===== src/rtl/pulse_param_scheduler.sv =====
// Double-buffered pulse-timing parameter bank with commit-on-period-start and an
// optional delay sweep that steps the active delay after a fixed number of shots.
`timescale 1ns/1ps
module pulse_param_scheduler #(
    parameter logic [7:0]  DEF_PER    = 8'd1,
    parameter logic [15:0] DEF_P1     = 16'd30,
    parameter logic [15:0] DEF_DEL    = 16'd200,
    parameter logic [15:0] DEF_P2     = 16'd30,
    parameter logic [7:0]  DEF_CP     = 8'd3,
    parameter logic [7:0]  DEF_PBL    = 8'd50,
    parameter logic [15:0] DEF_PBLOFF = 16'd100,
    parameter logic [2:0]  DEF_FLAGS  = 3'b011,
    parameter logic [31:0] DEF_NUTW   = 32'd50,
    parameter logic [31:0] DEF_NUTD   = 32'd300
) (
    input  logic        clk_pll,
    input  logic        reset,
    input  logic        wr_valid,
    output logic        wr_ready,
    input  logic [3:0]  wr_addr,
    input  logic [31:0] wr_data,
    input  logic        period_start,
    output logic [7:0]  per,
    output logic [15:0] p1wid,
    output logic [15:0] del,
    output logic [15:0] p2wid,
    output logic [7:0]  cp,
    output logic [7:0]  p_bl,
    output logic [15:0] p_bl_off,
    output logic [31:0] nut_w,
    output logic [31:0] nut_d,
    output logic        pu,
    output logic        bl,
    output logic        nut,
    output logic        busy,
    output logic        commit_done,
    output logic        sweep_done,
    output logic [15:0] point_idx
);

    typedef enum logic [1:0] {
        ST_IDLE  = 2'd0,
        ST_ARMED = 2'd1,
        ST_SWEEP = 2'd2
    } state_t;

    state_t      r_state;

    // Shadow bank, written by the host
    logic [7:0]  r_sh_per;
    logic [15:0] r_sh_p1;
    logic [15:0] r_sh_del;
    logic [15:0] r_sh_p2;
    logic [31:0] r_sh_nutw;
    logic [31:0] r_sh_nutd;
    logic [7:0]  r_sh_cp;
    logic [7:0]  r_sh_pbl;
    logic [15:0] r_sh_pbloff;
    logic [2:0]  r_sh_flags;
    logic [15:0] r_sh_step;
    logic [15:0] r_sh_shots;
    logic [15:0] r_sh_points;

    // Active bank, drives the pulse generator
    logic [7:0]  r_per;
    logic [15:0] r_p1;
    logic [15:0] r_del;
    logic [15:0] r_p2;
    logic [31:0] r_nutw;
    logic [31:0] r_nutd;
    logic [7:0]  r_cp;
    logic [7:0]  r_pbl;
    logic [15:0] r_pbloff;
    logic [2:0]  r_flags;

    // Sweep settings captured at commit, plus progress counters
    logic [15:0] r_sw_step;
    logic [15:0] r_sw_shots;
    logic [15:0] r_sw_points;
    logic [15:0] r_shot_cnt;
    logic [15:0] r_point_idx;
    logic        r_sw_en;

    logic        r_busy;
    logic        r_wr_ready;
    logic        r_commit_done;
    logic        r_sweep_done;

    logic        w_wr_fire;
    logic        w_commit;
    logic [15:0] w_shots_eff;
    logic        w_last_shot;
    logic [15:0] w_point_next;

    assign w_wr_fire    = wr_valid && r_wr_ready;
    assign w_commit     = w_wr_fire && (wr_addr == 4'hF);
    assign w_shots_eff  = (r_sw_shots == 16'd0) ? 16'd1 : r_sw_shots;
    assign w_last_shot  = (r_shot_cnt == (w_shots_eff - 16'd1));
    assign w_point_next = r_point_idx + 16'd1;

    // Shadow register writes; addresses D, E and the commit address store nothing here
    always_ff @(posedge clk_pll or posedge reset) begin
        if (reset) begin
            r_sh_per    <= DEF_PER;
            r_sh_p1     <= DEF_P1;
            r_sh_del    <= DEF_DEL;
            r_sh_p2     <= DEF_P2;
            r_sh_nutw   <= DEF_NUTW;
            r_sh_nutd   <= DEF_NUTD;
            r_sh_cp     <= DEF_CP;
            r_sh_pbl    <= DEF_PBL;
            r_sh_pbloff <= DEF_PBLOFF;
            r_sh_flags  <= DEF_FLAGS;
            r_sh_step   <= 16'd0;
            r_sh_shots  <= 16'd0;
            r_sh_points <= 16'd0;
        end else if (w_wr_fire) begin
            case (wr_addr)
                4'h0:    r_sh_per    <= wr_data[7:0];
                4'h1:    r_sh_p1     <= wr_data[15:0];
                4'h2:    r_sh_del    <= wr_data[15:0];
                4'h3:    r_sh_p2     <= wr_data[15:0];
                4'h4:    r_sh_nutw   <= wr_data;
                4'h5:    r_sh_nutd   <= wr_data;
                4'h6:    r_sh_cp     <= wr_data[7:0];
                4'h7:    r_sh_pbl    <= wr_data[7:0];
                4'h8:    r_sh_pbloff <= wr_data[15:0];
                4'h9:    r_sh_flags  <= wr_data[2:0];
                4'hA:    r_sh_step   <= wr_data[15:0];
                4'hB:    r_sh_shots  <= wr_data[15:0];
                4'hC:    r_sh_points <= wr_data[15:0];
                default: ;
            endcase
        end else begin
            r_sh_per <= r_sh_per;
        end
    end

    // Control FSM: arming, shadow-to-active commit and delay sweep stepping
    always_ff @(posedge clk_pll or posedge reset) begin
        if (reset) begin
            r_state       <= ST_IDLE;
            r_per         <= DEF_PER;
            r_p1          <= DEF_P1;
            r_del         <= DEF_DEL;
            r_p2          <= DEF_P2;
            r_nutw        <= DEF_NUTW;
            r_nutd        <= DEF_NUTD;
            r_cp          <= DEF_CP;
            r_pbl         <= DEF_PBL;
            r_pbloff      <= DEF_PBLOFF;
            r_flags       <= DEF_FLAGS;
            r_sw_step     <= 16'd0;
            r_sw_shots    <= 16'd0;
            r_sw_points   <= 16'd0;
            r_shot_cnt    <= 16'd0;
            r_point_idx   <= 16'd0;
            r_sw_en       <= 1'b0;
            r_busy        <= 1'b0;
            r_wr_ready    <= 1'b1;
            r_commit_done <= 1'b0;
            r_sweep_done  <= 1'b0;
        end else begin
            r_commit_done <= 1'b0;
            r_sweep_done  <= 1'b0;
            case (r_state)
                ST_IDLE: begin
                    if (w_commit) begin
                        r_state    <= ST_ARMED;
                        r_sw_en    <= wr_data[0];
                        r_busy     <= 1'b1;
                        r_wr_ready <= 1'b0;
                    end else begin
                        r_state <= ST_IDLE;
                    end
                end
                ST_ARMED: begin
                    if (period_start) begin
                        r_per         <= r_sh_per;
                        r_p1          <= r_sh_p1;
                        r_del         <= r_sh_del;
                        r_p2          <= r_sh_p2;
                        r_nutw        <= r_sh_nutw;
                        r_nutd        <= r_sh_nutd;
                        r_cp          <= r_sh_cp;
                        r_pbl         <= r_sh_pbl;
                        r_pbloff      <= r_sh_pbloff;
                        r_flags       <= r_sh_flags;
                        r_sw_step     <= r_sh_step;
                        r_sw_shots    <= r_sh_shots;
                        r_sw_points   <= r_sh_points;
                        r_shot_cnt    <= 16'd0;
                        r_point_idx   <= 16'd0;
                        r_commit_done <= 1'b1;
                        r_wr_ready    <= 1'b1;
                        if (r_sw_en && (r_sh_points != 16'd0)) begin
                            r_state <= ST_SWEEP;
                            r_busy  <= 1'b1;
                        end else begin
                            r_state <= ST_IDLE;
                            r_busy  <= 1'b0;
                        end
                    end else begin
                        r_state <= ST_ARMED;
                    end
                end
                ST_SWEEP: begin
                    // A fresh commit abandons the sweep silently
                    if (w_commit) begin
                        r_state    <= ST_ARMED;
                        r_sw_en    <= wr_data[0];
                        r_busy     <= 1'b1;
                        r_wr_ready <= 1'b0;
                    end else if (period_start) begin
                        if (w_last_shot) begin
                            r_shot_cnt  <= 16'd0;
                            r_del       <= r_del + r_sw_step;
                            r_point_idx <= w_point_next;
                            if (w_point_next == r_sw_points) begin
                                r_state      <= ST_IDLE;
                                r_busy       <= 1'b0;
                                r_sweep_done <= 1'b1;
                            end else begin
                                r_state <= ST_SWEEP;
                            end
                        end else begin
                            r_shot_cnt <= r_shot_cnt + 16'd1;
                        end
                    end else begin
                        r_state <= ST_SWEEP;
                    end
                end
                default: begin
                    r_state    <= ST_IDLE;
                    r_busy     <= 1'b0;
                    r_wr_ready <= 1'b1;
                end
            endcase
        end
    end

    assign per         = r_per;
    assign p1wid       = r_p1;
    assign del         = r_del;
    assign p2wid       = r_p2;
    assign cp          = r_cp;
    assign p_bl        = r_pbl;
    assign p_bl_off    = r_pbloff;
    assign nut_w       = r_nutw;
    assign nut_d       = r_nutd;
    assign nut         = r_flags[2];
    assign bl          = r_flags[1];
    assign pu          = r_flags[0];
    assign busy        = r_busy;
    assign wr_ready    = r_wr_ready;
    assign commit_done = r_commit_done;
    assign sweep_done  = r_sweep_done;
    assign point_idx   = r_point_idx;

endmodule


===== config.mk =====
export PLATFORM = ihp-sg13g2
export DESIGN_NAME = pulse_param_scheduler
export DESIGN_NICKNAME = d
export VERILOG_FILES = /design/src/rtl/pulse_param_scheduler.sv
export SDC_FILE = /design/constraint.sdc
export NUM_CORES = 1
export LEC_CHECK = 0
export BUFFER_PORTS_ARGS = -buffer_cell sg13g2_buf_4
export CAP_MARGIN = 15
export CORE_MARGIN = 25
export CORE_UTILIZATION = 30
export CTS_CLUSTER_DIAMETER = 200
export DETAILED_ROUTE_END_ITERATION = 16
export PLACE_DENSITY_LB_ADDON = 0.2
export SYNTH_ARGS = -nofsm -noshare
export SYNTH_HDL_FRONTEND = slang
export SYNTH_SLANG_ARGS = --single-unit

===== constraint.sdc =====
create_clock -name clk_pll -period 12.2 [get_ports clk_pll]
set_input_delay 1.22 -clock clk_pll [delete_from_list [all_inputs] [get_ports clk_pll]]
set_output_delay 1.22 -clock clk_pll [all_outputs]
set_load 0.05 [all_outputs]

# == Word-level counts from Yosys, hierarchy flattened ==
# Cells that the tools add are included.
# W data, S select, Z words.
# totals
regBits,445
in_bits,40
out_inout_bits,175
wordCells,134
# classes
n_addsub,4
eq_ne,27
mux,41
n_reduce_logical,28
# ops
op,count
$mux W16,12
$pmux W16 S2,3
$add A16 B1 Y16 const B,2
$eq A16 B16 Y1,2
$reduce_and A2 Y1,16
$eq A4 B4 Y1 const B,6
$mux W1,17
$add A16 B16 Y16,1
$eq A4 B3 Y1 const B,4
$logic_not A16 Y1,1
$reduce_bool A16 Y1,1
$sub A16 B1 Y16 const B,1
$mux W2,6
$ne A2 B2 Y1 const B,5
$reduce_and A5 Y1,2
$ne A3 B3 Y1 const B,3
$eq A4 B2 Y1 const B,2
$pmux W2 S3,1
$eq A4 B1 Y1 const B,1
$logic_not A4 Y1,1
$ne A4 B4 Y1 const B,1
$reduce_and A4 Y1,1
$logic_and A1 B1 Y1,3
$pmux W1 S3,1
7 further kinds,7

# == Logic depth before layout (Yosys ltp) ==
# Gate-level depths: netlist of run 1.
# depth
depth_word,8
depth_mapped,15
ltp_nobuf,11

# == Worst setup path after synthesis of run 1 ==
# No wires, ideal clock.
# synth_path
path_kind,input port to flip-flop
startpoint,input port wr_valid
endpoint,register r_shot_cnt[15]
setup_ns,0.121
arrival_ns,2.677
required_ns,12.079
path_slack_ns,9.402
stages,13
path_buffers,2
path_cell_list,nand3b_1 nor3_1 o21ai_1 and4_1 buf_1 and4_1 buf_1 and4_1 nand3_1 nor2_1 nand3_1 xor2_1 nor2_1
# synth_via
elab_chain_len,4
# synth_rtl
element,line,text
"start, declared",18,"input logic wr_valid,"
$logic_and A1 B1 Y1,95,assign w_wr_fire = wr_valid && r_wr_ready;
$logic_and A1 B1 Y1,96,assign w_commit = w_wr_fire && (wr_addr == 4'hF);
$ne A2 B2 Y1 (no source line),--,
$reduce_and A4 Y1 (no source line),--,
"end signal, assigned",227,r_shot_cnt <= r_shot_cnt + 16'd1;
"end, declared",80,logic [15:0] r_shot_cnt;
# No other way between the ends.
# A chain may end at the register's enable or synchronous reset.

# == Final worst setup path of run 1 ==
# layout_path
startpoint,input port period_start
endpoint,"register r_per[4], in the netlist per[4]"
# layout_via
elab_chain_len,1
# layout_rtl
element,line,text
"start, declared",22,"input logic period_start,"
$reduce_and A2 Y1 (no source line),--,
"end signal, assigned",179,r_per <= r_sh_per;
"end, declared",65,logic [7:0] r_per;
# No other way between the ends.

==> metrics.yaml, run 1 <==
cts_setup_buffers: 0
hold_path_class: "reg -> reg"
synth-xor-area-share: 0.0216
first_pass_iters: 4
dp_hpwl_mm: 59.6
rsz0062_at_grt: "no"
die_w_um: 394
coreArea_sq_um: 117000
path_clk_slew_ps: 20
drcViolationCount: 0
clk_latency_ps: 300
fin_setup_tns_ps: 0
gp_congestion: 0.527
synthSimpleGateAreaFrac: 0.0915
fin_crit_ps: 3310
area_growth_pct: 17.1
synth_mux_area_frac: 0.170
numClockSinks: 445
rows: 90
placedCellCount: 1872
synth_area_leaders: "dfrbpq_1 (61%), mux2_1 (17%), o21ai_1 (3.3%)"
timing.fmax_mhz: 302
period_share: 0.271
syn_inst: 1614
yosys_warnings: 1
top_usage_layer: "Metal2"
status: "completed"
port_buffers: 214
nets: 1979
avgSynthCellArea_sq_um: 22.0
critical-path-top-delay-family: "buffers and inverters"
synth_area_leader_cell: "dfrbpq_1"
hold_violations: 0
post-synth-top-count-cell: "dfrbpq_1"
gr-usage-all-layers: 0.0633
stdcell_count: 1938
synth_flop_cell: "dfrbpq_1"
pin_count: 215
worst_pin_slew_ps: 732
viasPerCell: 6.43
slew_violations: 0
grt_use_metal3: 0.117
grt_max_degree: 9
syn_area_sq_um: 35600
wire_per_inst_um: 39.3
critical_path_buf_inv_count: 9
dpl_cell_area_sq_um: 38700
drv_cap: 0
tap_cells: 0
grt_pass1_vias: 13700
relSlewSlack: 0.708
cts_tree: "done"
place_ws_ps: 8520
cts-root-buf: "buf_16"
setup_viol: 0
critical_path.max_fanout: 8
cp.required_ps: 12370
ir_worst_vdd_mv: 1.70
use_metal2: 0.137
postLayoutCoreUtil: 0.356
synth-compound-area-share: 0.0593
grt_pass1_wl_mm: 111
dr.first_iter.drc_count: 549
drive_above_1_share: 0.150
final_area_sq_um: 41700
drv_fanout: 0
ys_top_cells_by_count: "dfrbpq_1 (445), mux2_1 (331), o21ai_1 (131)"
slowest_stage: "buf_1"
wirelength_mm: 76.1
critPathKind: "in -> reg"
cp_cell_sequence: "buf_4 -> nand2_1 -> inv_1 -> buf_1 -> buf_1 -> buf_1 -> buf_1 -> buf_1 -> buf_1 -> buf_1 -> mux2_1"
clock_skew_ps: 6.79
cpMostUsedCell: "buf_1"
cts_resized: 0
die_h_um: 394
synth.distinct_cells: 38
vias: 12500
grt-ovfl-total: 0
ys_ff_latch: 445
powerDensity_nw_per_um2: 78.4
grtUsagemetal4: 0.000216
diodes: 0
arrival_ps: 3480
htree_num_levels: 3
synth_top_area_share: 0.613
antenna_found_initial: 1
synth_comb_area_leader: "multiplexers"
total_leakage_power_uw: 5.00
cts_made_buffers: 65
cpPeakStageDelay_ps: 310
clockBufferDepth: 3
synth_fp_nets: 1654
start_kind: "input pin"
start_util: 0.304
ant_nets: 0
seq_area_frac_synth: 0.613
hold_buffers: 0
die_area_sq_um: 155000
cp-end-kind: "flip-flop"
layout_setup_ws_ps: 8890
==> flip-flops by register name (all words and copies together) (netlist names), 16 cells and up <==
name / flops
del: 16
nut_d: 32
nut_w: 32
p1wid: 16
p2wid: 16
p_bl_off: 16
point_idx: 16
r_sh_del: 16
r_sh_nutd: 32
r_sh_nutw: 32
r_sh_p1: 16
r_sh_p2: 16
r_sh_pbloff: 16
r_sh_points: 16
r_sh_shots: 16
r_sh_step: 16
r_shot_cnt: 16
r_sw_points: 16
r_sw_shots: 16
r_sw_step: 16
==> power by group <==
part           total [uW]  switching (uW)  internal, uW
logic                82.7            56.9          25.6
clock network        1210             423           780
registers            1980            6.52          1970
total                3270             486          2770
==> cells in the final DEF, fill, tap and decap left out, drive strengths merged, types with 21 or more instances in the layout <==
cell type  synthesis  final
a21oi             47     47
buf              131    455
dfrbpq           445    445
inv               61     61
mux2             331    331
nand2            102    102
nand3             23     23
nor2             100    100
nor2b             21     21
nor3              24     24
o21ai            131    131
xnor2             35     35
==> cell families (layout without fill, tap and decap cells) <==
group	count (synthesis)	in the layout
flops	445	445
simple gates	374	374
mux	332	332
compound gates	218	218
buf+inv	192	516
xor+xnor	53	53
==> metal layers <==
layer | vias up | share of wire | wire length, um
Metal5 | - | 0 | 0
Metal4 | 0 | 0.0063 | 478
Metal3 | 102 | 0.51 | 38500
Metal2 | 5805 | 0.49 | 37100
Metal1 | 6556 | - | -
==> worst paths after layout <==
kind	from	endpoint	slack [ps]	cells after the start
worst max-delay path	period_start	per[4]	8890	11
worst min-delay path	r_sh_step[1]	r_sw_step[1]	280	2
worst max register to register	r_sw_shots[2]	del[1]	9380	15
worst min register to register	r_sh_step[1]	r_sw_step[1]	280	2
max in group asynchronous	reset	r_sh_p1[12]	9190	10
min in group asynchronous	reset	r_sh_nutd[3]	1280	2
==> per-stage QoR <==
step / power, uW / hold WS (ps)
final: 3270 / 283
after global routing: 3340 / 297
after CTS: 3280 / 285
after detailed placement: 2080 / 278
after global placement: 2070 / 274
after floorplan: 2080 / 262
==> worst register-to-register path, stage delays in order, from the launching register on <==
cell and delay [ps]:
dfrbpq_1 270, nor3_2 190, nand4_1 310, nor4_1 280
and2_1 150, or3_1 80, nand3_1 70, a221oi_1 210
a21oi_1 130, nand2b_1 180, buf_1 200, buf_1 140
buf_1 140, buf_1 180, o21ai_1 130, o21ai_1 60
==> cell type report <==
class,instances,area (sq um)
Clock buffer,66,2970
Fill cell,7142,75300
Inverter,61,332
Multi-Input combinational cell,977,12200
Sequential cell,445,21800
Timing Repair Buffer,389,4380
Note: power is estimated with default switching activity, not from simulation.
==> inputs of run 2 (changes only) <==
==> constraint.sdc (replaced) <==
create_clock -name clk_pll -period 3 [get_ports clk_pll]
set_input_delay 0.3 -clock clk_pll [delete_from_list [all_inputs] [get_ports clk_pll]]
set_output_delay 0.3 -clock clk_pll [all_outputs]
set_load 0.05 [all_outputs]
==> run 2 against run 1 <==
Compared with the run above:
- sequential share of layout area down 0.24 points
- first-iteration DRC count shrank 7.7%
- non-clock buffer count increased by 16
- register-to-register slack worse by 9100 ps
- critical path type is now reg -> reg
- clock-buffer cell count is the same
- design area is 0.47% higher
- clock power grew to 4.0 times the previous value
- critical path depth grew 1
- combinational power grew to 4.1 times the previous value
- global-route usage hardly changed
- critical endpoint is now point_idx[3]
- highest routed layer unchanged
- routed wire length grew 0.40%
==> metrics.yaml, run 2 (synthesis gave the netlist of run 1 again) <==
relSlewSlack: 0.764  # +0.0562
metal2Wirelength_mm: 37.3  # +0.59%
hold_violations: 0  # unchanged
status: "completed"
grt-ovfl-total: 0  # unchanged
arrival_ps: 2840  # -640 ps
cts_resized: 0  # unchanged
ant_nets: 0  # unchanged
place_ws_ps: 322  # -8190 ps
hold_path_class: "in -> reg"
die_w_um: 394  # unchanged
clock_skew_ps: 13.3  # +6.50 ps
r2r_start: "r_sw_shots[7]"
hold_buffers: 0  # unchanged
finalPower_uw: 13300  # +310%
critical_path.max_fanout: 8  # unchanged
cp.required_ps: 3160  # -9210 ps
drv_cap: 0  # unchanged
hold_slack_ps: 170  # -113 ps
ff2ff_setup_slack_ps: 320  # -9060 ps
cp-end-kind: "flip-flop"
reg2reg_depth: 12  # -3
numClockSinks: 445  # unchanged
drcViolationCount: 0  # unchanged
wire_per_inst_um: 39.1  # -0.42%
path_clk_slew_ps: 30  # about the same
total_leakage_power_uw: 4.98  # -0.35%
worst_pin_slew_ps: 591  # -141 ps
grt_max_degree: 9  # unchanged
diodes: 0  # unchanged
holdCritStartpoint: "wr_data[8]"
port_buffers: 214  # unchanged
grt_pass1_vias: 13800  # +0.47%
ir_worst_vdd_mv: 10.7  # +530%
nets: 1995  # +0.81%
final_cell_mix: "dfrbpq_1 (445), mux2_1 (331), buf_4 (217)"
dr_wl_metal4_um: 912  # +91%
area_growth_pct: 17.7
die_h_um: 394  # unchanged
period_share: 0.892
htree_num_levels: 3  # unchanged
cts_setup_buffers: 0  # unchanged
die_area_sq_um: 155000  # unchanged
timing.fmax_mhz: 374
grt_pass1_wl_mm: 111  # +0.60%
dr.first_iter.drc_count: 507  # -7.7%
gp_congestion: 0.525  # -0.30%
wirelength_mm: 76.5  # +0.40%
tap_cells: 0  # unchanged
viasPerCell: 6.45  # +0.32%
critPathKind: "reg -> reg"
pin_count: 215  # unchanged
powerDensity_nw_per_um2: 317  # +300%
clk_latency_ps: 300  # about the same
fin_crit_ps: 2680
start_kind: "flip-flop"
drv_fanout: 0  # unchanged
coreArea_sq_um: 117000  # unchanged
antenna_found_initial: 1  # unchanged
cts_made_buffers: 65  # unchanged
clockBufferDepth: 3  # unchanged
layout_setup_ws_ps: 325  # -8570 ps
final_area_sq_um: 41900  # +0.47%
rsz0062_at_grt: "no"
rows: 90  # unchanged
gr-usage-all-layers: 0.0635  # +0.000229
cts_tree: "done"
slew_violations: 0  # unchanged
startpoint: "r_sw_shots[7]"
final_common_cell: "dfrbpq_1"
first_pass_iters: 4  # unchanged
fillCellCount: 7184  # +0.59%
cts-root-buf: "buf_16"
vias: 12600  # +1.1%
drive_above_1_share: 0.157  # +0.00696
fin_setup_tns_ps: 0  # unchanged
wl_metal3_mm: 38.2  # -0.91%
crit_end: "point_idx[3]"
start_util: 0.304  # unchanged
reg2reg_to: "point_idx[3]"
dpl_cell_area_sq_um: 38900  # +0.50%
setup_viol: 0  # unchanged
dp_hpwl_mm: 59.2  # -0.56%
[run 2: changes by cell type in the layout (fill, tap and decap cells not counted), sizes merged]
cell,before,now
buf,455,471
[run 2: final cells by class]
| type | count | area, sq um | area share |
|---|---|---|---|
| flip-flops and latches | 445 | 21800 | 0.521 |
| repair buffers | 405 | 4570 | 0.109 |
| clock buffers | 66 | 2970 | 0.0710 |
| multi-input cells | 977 | 12200 | 0.291 |
| inverters | 61 | 337 | 0.00806 |
[run 2: per-stage QoR]
| stage | cells | util |
|---|---|---|
| 6_report | 1954 | 0.358 |
| 4_1_cts | 1954 | 0.358 |
| 3_5_place_dp | 1888 | 0.333 |
| 3_3_place_gp | 1888 | 0.333 |
| 2_1_floorplan | 1614 | - |
| 5_1_grt | 1954 | 0.358 |
[run 2: worst min path at each step]
stage	depth (start not counted)	slack (ps)	end
floorplan	2	260	r_sw_shots[6]
global placement	2	280	r_sw_step[0]
detailed placement	2	280	p2wid[1]
CTS	2	100	r_sh_nutd[8]
global route	2	110	r_sh_nutd[8]
finish	2	170	r_sh_nutd[8]
[run 2: report_power, final]
group          switching (uW)  total [uW]  internal (uW)
clock network            1720        4900           3170
logic                     234         340            106
registers                26.9        8030           8000
total                    1980       13300          11300
[run 2: layer usage]
layer   share of wire  track usage  up-vias
Metal1              -            -     6586
Metal2           0.49        0.142     5885
Metal3           0.50        0.114      135
Metal4          0.012            0        0
Metal5              0            0        -
[run 2: worst max-delay path: stages (launching register included)]
cell and delay, ps:
dfrbpq_1 220, nor3_1 250, nand4_1 330, nor4_1 290
and2_1 160, or3_1 80, nand3_1 70, a221oi_1 250
and2_2 180, nand3_1 300, buf_2 220, or3_1 150
o21ai_1 40
==> inputs of run 3 (changes only) <==
--- a/config.mk
+++ b/config.mk
@@ -12,6 +12,7 @@
 export CTS_CLUSTER_DIAMETER = 200
 export DETAILED_ROUTE_END_ITERATION = 16
 export PLACE_DENSITY_LB_ADDON = 0.2
+export RECOVER_POWER = 50
 export SYNTH_ARGS = -nofsm -noshare
 export SYNTH_HDL_FRONTEND = slang
 export SYNTH_SLANG_ARGS = --single-unit
==> run 3 against run 2 <==
Compared with the run above:
- worst setup slack worse by 24 ps
- highest routed layer unchanged
- clock-buffer cell count stayed put
- first-iteration DRC count is 8.5% higher
- register-to-register slack worse by 20 ps
- largest cell class unchanged
- sequential power hardly changed
==> metrics.yaml, run 3 (synthesis gave the netlist of run 1 again) <==
finalPower_uw: 13200  # -0.16%
ant_nets: 0  # unchanged
timing.fmax_mhz: 371  # -0.87%
vias: 12600  # -0.079%
htree_num_levels: 3  # unchanged
grt-ovfl-total: 0  # unchanged
drv_fanout: 0  # unchanged
drcViolationCount: 0  # unchanged
cts_resized: 0  # unchanged
cts_setup_buffers: 0  # unchanged
gr-usage-all-layers: 0.0635  # unchanged
ir_worst_vdd_mv: 10.7  # -0.18%
gp_congestion: 0.525  # unchanged
drive_above_1_share: 0.0660  # -0.0911
hold_path_class: "in -> reg"
cts_tree: "done"
dp_hpwl_mm: 59.2  # unchanged
crit_end: "point_idx[3]"
numClockSinks: 445  # unchanged
hold_violations: 0  # unchanged
antenna_found_initial: 1  # unchanged
die_w_um: 394  # unchanged
critical_path.max_fanout: 8  # unchanged
path_clk_slew_ps: 30  # about the same
worst_pin_slew_ps: 672  # +81.2 ps
clockBufferDepth: 3  # unchanged
final_cell_mix: "dfrbpq_1 (445), buf_1 (352), mux2_1 (331)"
cts_made_buffers: 65  # unchanged
grt_max_degree: 9  # unchanged
grt_pass1_vias: 13800  # unchanged
cp.required_ps: 3160  # about the same
postLayoutCoreUtil: 0.347  # -0.0108
clockPowerShare: 0.369  # about the same
drv_cap: 0  # unchanged
slowest_stage: "nand4_1"
first_pass_iters: 4  # unchanged
relSlewSlack: 0.732  # -0.0324
r2r_start: "r_sw_shots[7]"
coreArea_sq_um: 117000  # unchanged
dr.first_iter.drc_count: 550  # +8.5%
cpPeakStageDelay_ps: 340  # about the same
clock_skew_ps: 13.4  # +0.0934 ps
final_common_cell: "dfrbpq_1"
die_area_sq_um: 155000  # unchanged
grt_pass1_wl_mm: 111  # unchanged
die_h_um: 394  # unchanged
tap_cells: 0  # unchanged
layout_setup_ws_ps: 301  # -23.5 ps
swShare: 0.149  # -0.000259
fillCellCount: 7280  # +1.3%
port_buffers: 214  # unchanged
place_ws_ps: 322  # unchanged
cp.depth: 12  # unchanged
cp_cell_sequence: "nor3_1 -> nand4_1 -> nor4_1 -> and2_1 -> or3_1 -> nand3_1 -> a221oi_1 -> and2_2 -> nand3_1 -> buf_2 -> or3_1 -> o21ai_1"
cts-root-buf: "buf_16"
switchingPower_uw: 1980  # -0.34%
cp-end-kind: "flip-flop"
wirelength_mm: 76.7  # +0.26%
hold_buffers: 0  # unchanged
period_share: 0.900  # +0.00784
reg2reg_depth: 12  # unchanged
seqPwrFrac: 0.606  # about the same
fin_setup_tns_ps: 0  # unchanged
slew_violations: 0  # unchanged
rows: 90  # unchanged
clk_latency_ps: 300  # about the same
total_leakage_power_uw: 5.02  # +0.69%
start_util: 0.304  # unchanged
rsz0062_at_grt: "no"
reg2reg_to: "point_idx[3]"
critical-path-top-delay-family: "simple AND/OR/NAND/NOR gates"
nets: 1995  # unchanged
ff2ff_setup_slack_ps: 300  # -20 ps
powerDensity_nw_per_um2: 326  # +3.0%
status: "completed"
critPathKind: "reg -> reg"
fin_crit_ps: 2700  # +23.5 ps
viasPerCell: 6.45  # about the same
startpoint: "r_sw_shots[7]"
setup_viol: 0  # unchanged
critical_path_buf_inv_count: 1  # unchanged
start_kind: "flip-flop"
internal_power_uw: 11300  # -0.13%
pin_count: 215  # unchanged
arrival_ps: 2860  # +20 ps
diodes: 0  # unchanged
wire_per_inst_um: 39.2  # +0.26%
area_growth_pct: 14.1
p_comb_frac: 0.024  # -0.002
==> run 3: area by class of cell <==
| class | count | area, sq um | area share |
|---|---|---|---|
| flip-flops and latches | 445 | 21800 | 0.537 |
| multi-input cells | 977 | 12200 | 0.300 |
| repair buffers | 405 | 3300 | 0.0814 |
| clock buffers | 66 | 2970 | 0.0732 |
| inverters | 61 | 332 | 0.00818 |
==> run 3: through the flow <==
stage	hold slack [ps]	instance area [sq um]	std cells
finish	169	40600	1954
global route	107	40600	1954
CTS	97.7	41900	1954
detailed placement	277	38900	1888
global placement	276	38900	1888
floorplan	262	35600	1614
==> run 3: metal layers <==
| metal | GRT usage | up-vias | wire length, um |
|---|---|---|---|
| Metal1 | - | 6580 | - |
| Metal2 | 0.142 | 5900 | 37900 |
| Metal3 | 0.114 | 116 | 38300 |
| Metal4 | 0 | 0 | 486 |
| Metal5 | 0 | - | 0 |
==> run 3: worst min-delay path by stage <==
stage,start,cells after the start,endpoint,slack [ps]
6_report,wr_data[8],2,r_sh_nutd[8],170
5_1_grt,wr_data[8],2,r_sh_nutd[8],110
4_1_cts,wr_data[8],2,r_sh_nutd[8],100
3_5_place_dp,r_sh_p2[1],2,p2wid[1],280
3_3_place_gp,r_sh_step[0],2,r_sw_step[0],280
2_1_floorplan,r_sh_shots[6],2,r_sw_shots[6],260
==> run 3: power groups by stage <==
stage	combinational, uW	sequential (uW)	clock, uW
2_1_floorplan	169	8130	0
3_3_place_gp	348	8100	0
3_5_place_dp	351	8100	0
4_1_cts	352	8030	4960
5_1_grt	364	8030	5160
6_report	324	8030	4890
